`src/rtl/bcd_scan_display.sv`:
```
// rtl/bcd_scan_display.sv - multiplexed 7-segment scanner for a packed BCD bus
// One digit lit per slot, with ghost blanking, leading-zero blanking and a per-frame snapshot.
module bcd_scan_display #(
    parameter int NDIG      = 4,
    parameter int SCAN_DIV  = 1000,
    parameter int BLANK_CYC = 16
) (
    input  logic                    ck,
    input  logic                    r0_n,
    input  logic                    en,
    input  logic [4*NDIG-1:0]       bcd,
    input  logic [NDIG-1:0]         dp,
    input  logic                    lzb,
    output logic [6:0]              seg,
    output logic                    seg_dp,
    output logic [NDIG-1:0]         an_n,
    output logic [$clog2(NDIG)-1:0] slot
);

    localparam int CW = $clog2(SCAN_DIV);
    localparam int SW = $clog2(NDIG);

    logic [CW-1:0]     r_cnt;
    logic [SW-1:0]     r_slot;
    logic [4*NDIG-1:0] r_snap;
    logic [NDIG-1:0]   r_snap_dp;
    logic [6:0]        r_seg;
    logic              r_seg_dp;
    logic [NDIG-1:0]   r_an_n;

    logic [4*NDIG-1:0] w_hi;
    logic [3:0]        w_digit;
    logic [6:0]        w_seg_code;
    logic              w_guard;
    logic              w_blank;
    logic              w_dp_bit;
    logic [NDIG-1:0]   w_an;
    logic              w_cnt_last;
    logic              w_slot_last;
    logic              w_frame_start;

    always_comb begin
        // Shifting the current digit down to bit 0 also exposes everything above it:
        // if the shifted bus is zero, this digit and all more significant ones are zero.
        w_hi          = r_snap >> {r_slot, 2'b00};
        w_digit       = w_hi[3:0];
        w_guard       = (r_cnt < CW'(BLANK_CYC));
        w_blank       = lzb && (r_slot != '0) && (w_hi == '0);
        w_dp_bit      = r_snap_dp[r_slot];
        w_an          = ~(NDIG'(1) << r_slot);
        w_cnt_last    = (r_cnt == CW'(SCAN_DIV - 1));
        w_slot_last   = (r_slot == SW'(NDIG - 1));
        w_frame_start = (r_slot == '0) && (r_cnt == '0);
        case (w_digit)
            4'd0:    w_seg_code = 7'h3F;
            4'd1:    w_seg_code = 7'h06;
            4'd2:    w_seg_code = 7'h5B;
            4'd3:    w_seg_code = 7'h4F;
            4'd4:    w_seg_code = 7'h66;
            4'd5:    w_seg_code = 7'h6D;
            4'd6:    w_seg_code = 7'h7D;
            4'd7:    w_seg_code = 7'h07;
            4'd8:    w_seg_code = 7'h7F;
            4'd9:    w_seg_code = 7'h6F;
            default: w_seg_code = 7'h40;
        endcase
    end

    always_ff @(posedge ck) begin
        if (!r0_n) begin
            r_cnt     <= '0;
            r_slot    <= '0;
            r_snap    <= '0;
            r_snap_dp <= '0;
            r_seg     <= '0;
            r_seg_dp  <= 1'b0;
            r_an_n    <= '1;
        end else if (!en) begin
            r_seg     <= '0;
            r_seg_dp  <= 1'b0;
            r_an_n    <= '1;
        end else begin
            if (w_guard || w_blank) begin
                r_seg    <= '0;
                r_seg_dp <= 1'b0;
                r_an_n   <= '1;
            end else begin
                r_seg    <= w_seg_code;
                r_seg_dp <= w_dp_bit;
                r_an_n   <= w_an;
            end
            if (w_cnt_last) begin
                r_cnt  <= '0;
                r_slot <= w_slot_last ? '0 : r_slot + 1'b1;
            end else begin
                r_cnt  <= r_cnt + 1'b1;
            end
            // Slot 0 count 0 is always dark, so the new snapshot is never displayed the same edge.
            if (w_frame_start) begin
                r_snap    <= bcd;
                r_snap_dp <= dp;
            end
        end
    end

    assign seg    = r_seg;
    assign seg_dp = r_seg_dp;
    assign an_n   = r_an_n;
    assign slot   = r_slot;

endmodule

```
`config.mk`:
```
export PLATFORM = asap7
export DESIGN_NAME = bcd_scan_display
export DESIGN_NICKNAME = d
export VERILOG_FILES = /design/src/rtl/bcd_scan_display.sv
export SDC_FILE = /design/constraint.sdc
export NUM_CORES = 1
export LEC_CHECK = 0
export CAP_MARGIN = 20
export CELL_PAD_IN_SITES_DETAIL_PLACEMENT = 1
export CELL_PAD_IN_SITES_GLOBAL_PLACEMENT = 2
export CORE_MARGIN = 3
export CORE_UTILIZATION = 41
export CORNER = TC
export CTS_BUF_LIST = BUFx8_ASAP7_75t_R BUFx16f_ASAP7_75t_R
export CTS_CLUSTER_SIZE = 12
export DETAILED_ROUTE_END_ITERATION = 10
export DONT_BUFFER_PORTS = 1
export GPL_ROUTABILITY_DRIVEN = 0
export PLACE_DENSITY = 0.9
export SYNTH_ARGS = -nofsm -noshare
export SYNTH_HDL_FRONTEND = slang
export SYNTH_SLANG_ARGS = --single-unit
```
`constraint.sdc`:
```
# times in ps, capacitances in fF
create_clock -name ck -period 340 [get_ports ck]
set_input_delay 68 -clock ck [delete_from_list [all_inputs] [get_ports ck]]
set_output_delay 68 -clock ck [all_outputs]
set_load 2 [all_outputs]
```
* Word-level counts from Yosys, hierarchy flattened
Memories as Yosys holds them, arrays and structs flattened. A register that Yosys moved wholly into a read port is not among the register bits.
Index checks and enable logic that the tools add are counted.
** Storage, ports and cells
- Memories kept :: 1
- Bits in read-only memories :: 112
- Register bits :: 37
** Memory list
- (no name shown) :: words 16, width 7, read ports 1, clocked after memory_dff 1, wr ports 0, line 54 : case (w_digit)
** Operators by class
- Shift-type cells :: 2
- Reduce and logical (&&, ||, !) cells :: 11
- Bitwise operators :: 3
- Mux-type cells :: 4
- Eq/ne operators :: 2
- $add $sub $neg :: 2
- $lt $le $gt $ge :: 2
** Operators by type and width (number)
- logical NOT 16 bit :: 1
- right shift 16 x 4 -> 16 bit :: 1
- adder 10 x 1 -> 10 bit, second input constant :: 1
- equality test 10 bit, second input constant :: 1
- logical NOT 10 bit :: 1
- less-than comparator 10 x 5 -> 1 bit, second input constant :: 1
- two-way mux 10 bit :: 1
- inverter 4 bit :: 1
- AND reduction 2 bit :: 2
- left shift 1 x 2 -> 4 bit, first input constant :: 1
- logical AND 1 bit :: 3
- less-than comparator 2 x 3 -> 1 bit, second input constant :: 1
- OR reduction 3 bit :: 1
- adder 2 x 1 -> 2 bit, second input constant :: 1
- binary-select mux 1 bit (select 2 bit) :: 1
- equality test 2 bit, second input constant :: 1
- logical NOT 2 bit :: 1
- two-way mux 2 bit :: 1
- inverter 1 bit :: 2
- nonzero test 2 bit :: 1
- logical OR 1 bit :: 1
- two-way mux 1 bit :: 1

* Depth between registers and ports, before layout
- Depth in word-level cells :: 5
- Mapped depth :: 8
- Depth with buffers taken out :: 5

* Worst setup path before layout
OpenSTA, ideal clock, no wires.
- Path type :: input port to flip-flop
- Start :: input port en
- End :: register r_cnt[7]
- Path buffers :: 1
- Arrival time :: 256.9 ps
- Cell stages on the path :: 6
- Slack :: 66.3 ps
- Library setup time :: 16.8 ps
- Cells stage by stage :: INVx1 > OR4x1 > BUFx2 > OR5x1 > XOR2x2 > AND2x2
** RTL lines
- start: declaration :: line 10 : input logic en,
- end signal: assignment :: line 96 : r_cnt <= r_cnt + 1'b1;
- end: declaration :: line 23 : logic [CW-1:0] r_cnt;

* Worst setup path after layout
- Start :: register r_slot[0] (netlist: slot[0])
- End :: register r_seg[5] (netlist: seg[5])
** Between the ends
- Cells in the longest elaborated chain, start to end :: 5
- Elaborated cells between the ends (all ways) :: 7
- Classes of those cells :: shift (1); reduce/logical (6)
** RTL lines
- start: declaration :: line 24 : logic [SW-1:0] r_slot;
- start signal: assignment :: line 94 : r_slot <= w_slot_last ? '0 : r_slot + 1'b1;
- right shift 16 x 4 -> 16 bit / nonzero test 2 bit (equally long branches) :: line 45, 48
- logical NOT 16 bit / logical AND 1 bit (equally long branches) :: line 48 : w_blank = lzb && (r_slot != '0) && (w_hi == '0);
- logical AND 1 bit :: line 48
- logical OR 1 bit :: line 83 : if (w_guard || w_blank) begin
- OR reduction 3 bit (no source line)
- end: declaration :: line 27 : logic [6:0] r_seg;
Parallel ways exist; a longest one is shown, timed or not.
A chain may end at the register's enable or synchronous reset.

==> results.txt <==
data required time at the worst endpoint: 383 ps
CTS H-tree depth: 2
Slew headroom: 76.3%
Reg2Reg Setup Slack: 42 ps
PortBufs: 0
Reg area: 12.8 µm²
worst vdd ir: 2460 µV
switching power: 0.0870 mW
WL per Instance: 2.04 µm
number of max-cap violations: 0
Hold Vio Cnt, Final: 0
post-layout min period: 298 ps
status: finished, final reports clean
Setup crit start: slot[0]$_SDFFE_PN0P_
RSZ-0062 raised after global routing: no
area occupied by multi-input gates: 17.2 µm²
number of detailed-route iterations in the first pass: 3
Initial Util: 42.7%
Switching Share: 22.7%
crit-path max FO: 14
Yosys warning count: 1
Worst-Skew Late Latency: 49 ps
final setup fails: 0
die area: 223 µm²
Synth Flop Type: DFFHQNx1
Core ar.: 76.5 µm²
Worst Hold Class: primary input to flop
Clock Skews: 3.40 ps
hold buffers post-CTS: 0
Int Pwr: 0.296 mW
Routed WL: 610 µm
Initial DRC Count: 65
pin count of the biggest net entering global routing: 30
Post-DRT Antenna Nets: 0
Crit Path Class: flop to flop
path depth of the worst reg2reg path: 5
Final period util: 87.6%
max incr delay on CP: 62 ps
TritonCTS Buffers: 5
Buf+Inv Stages, Crit Path: 1
root buf cell: BUFx8
Final Net Count: 258
WL M2: 256 µm
Post-DP HPWL: 480 µm
cells after synthesis: 236
Slew @ Worst Pin: 75.9 ps
diode count: 0
Setup Fix Bufs, Post-CTS: 0
slowest cell on the critical path: DFFHQNx1
CTS tree: done
CP top delay family: compound AO/OA/AOI/OAI gates
Final Cell Area: 35.2 µm²
share of layout cells above drive strength 1: 35.7%
number of cells on the critical path: 5
area growth from synthesis to layout: 7.76%
share of power burned in registers: 45.7%
RR Endpoint: seg[5]$_SDFF_PP0_
Mean Syn Cell Area: 0.139 µm²
Arr. time, crit path: 341 ps
fmax: 3360 MHz
Cell Area, Synth: 32.7 µm²
crit path to: seg[5]$_SDFF_PP0_
most frequent cells in the layout: 44 x DFFHQNx1, 33 x NAND2x1, 29 x OA211x2
worst r2r src: slot[0]$_SDFFE_PN0P_
setup TNS: 0 ps
Fill cells: 453
combinational power share: 14.5%
most common cell after layout, fill and taps aside: DFFHQNx1
total global routing overflow: 0
DR WL M4: 72 µm
Worst-path clk slew: 17 ps
Seq/Total Area, Yosys: 39.3%
Unique masters post-synth: 34
pwr/cell area: 10900 mW/mm²
routed vias/inst: 6.65
M3 WL: 232 µm
DRC viols: 0
gr usage total: 3.32%
first-pass GRT wire length: 971 µm
maximum buffer depth of the clock tree: 2
Setup crit end kind: flop
async set-reset flop share out of synthesis: 0%
die span in x: 14.9 µm
Seq cells post-synth: 44
Die Span Y: 14.9 µm
syn_nets: 260
crit-path cells: INVx2 -> AOI211x1 -> OR4x1 -> OA31x2 -> OA211x2
Clk pwr share: 39.9%
fin. max-slew vios: 0
CTS sink cnt: 44
number of core rows: 32
post-CTS resize count: 0
element type at the critical path start: flop
leakage power: 30.4 nW
Vias: 1988
# IOs: 38
vias in the first global route: 1925
post-place instance area: 33.5 µm²
-- layer usage --
layer | track usage (%) | part of all wire, % | vias up
M2 | 7.14 | 42 | 1063
M1 | - | - | 828
M6 | 0 | 0 | 0
M4 | 2.45 | 12 | 28
M3 | 5.08 | 38 | 69
M5 | 1.89 | 7.9 | 0
M7 | 0 | 0 | -
-- power groups by stage --
stage          Sequential, mW  Clock, mW  Combinational [mW]
2_1_floorplan           0.179          0              0.0534
3_3_place_gp            0.180          0              0.0551
3_5_place_dp            0.180          0              0.0554
4_1_cts                 0.175      0.155              0.0557
5_1_grt                 0.175      0.159              0.0586
6_report                0.175      0.153              0.0554
-- registers in the layout, summed over array words and instances (netlist names) --
signal	flops
slot	2
seg_dp	1
an_n	4
r_snap	16
r_snap_dp	4
seg	7
r_cnt	10
-- Yosys cell counts (4+ instances only) --
cell type | number | area share, %
OA21x2 | 7 | 2.2
OR4x1 | 6 | 1.9
BUFx2 | 10 | 2.2
OR2x2 | 4 | 1.1
DFFHQNx1 | 44 | 39
OA211x2 | 29 | 10
AND2x2 | 12 | 3.2
NAND3x1 | 4 | 2.0
OAI21x1 | 5 | 1.8
AND4x1 | 7 | 2.2
NAND2x1 | 33 | 8.8
AND3x1 | 11 | 2.9
AO211x2 | 6 | 4.3
INVx1 | 23 | 3.1
-- worst min path at each step --
stage,startpoint,end,cells after the start,slack [ps]
after CTS,r0_n,r_cnt[1]$_SDFFE_PN0P_,1,19
final,r0_n,r_cnt[2]$_SDFFE_PN0P_,1,22
after detailed placement,r_cnt[2]$_SDFFE_PN0P_,r_cnt[2]$_SDFFE_PN0P_,2,70
after global routing,r0_n,r_cnt[3]$_SDFFE_PN0P_,1,18
after floorplan,r_cnt[8]$_SDFFE_PN0P_,r_cnt[8]$_SDFFE_PN0P_,2,67
after global placement,r_cnt[2]$_SDFFE_PN0P_,r_cnt[2]$_SDFFE_PN0P_,2,69
-- cells by family after synthesis --
logic type,after synthesis,synth area share [%]
and+or+nand+nor,85,24.6
AOI/OAI and AO/OA,60,24.6
DFF,44,39.3
buffers and inverters,40,8.25
xor gates and xnor gates,6,2.94
adders and majority gates,1,0.401
-- cell type report --
| type | instances | share of cell area [%] |
|---|---|---|
| inverters | 24 | 3.02 |
| repair buffers | 7 | 1.74 |
| clock buffers | 8 | 4.80 |
| flip-flops and latches | 44 | 36.4 |
| well taps | 64 | 5.30 |
| multi-input cells | 152 | 48.7 |
-- worst reg2reg max path, stage by stage (launching register included) --
cell,delay [ps]
DFFHQNx1,62
INVx2,44
AOI211x1,52
OR4x1,48
OA31x2,41
OA211x2,47
-- through the flow --
step	total power, mW	hold WS, ps	util [%]	setup slack, ps	instances
2_1_floorplan	0.232	67.0	-	66.3	236
3_3_place_gp	0.235	69.0	43.8	50.0	291
4_1_cts	0.386	19.3	46.0	39.9	299
5_1_grt	0.393	17.7	46.0	27.6	299
6_report	0.383	21.9	46.0	42.0	299
3_5_place_dp	0.236	69.6	43.8	44.0	291
No activity file was read; power rests on OpenSTA's default activity.
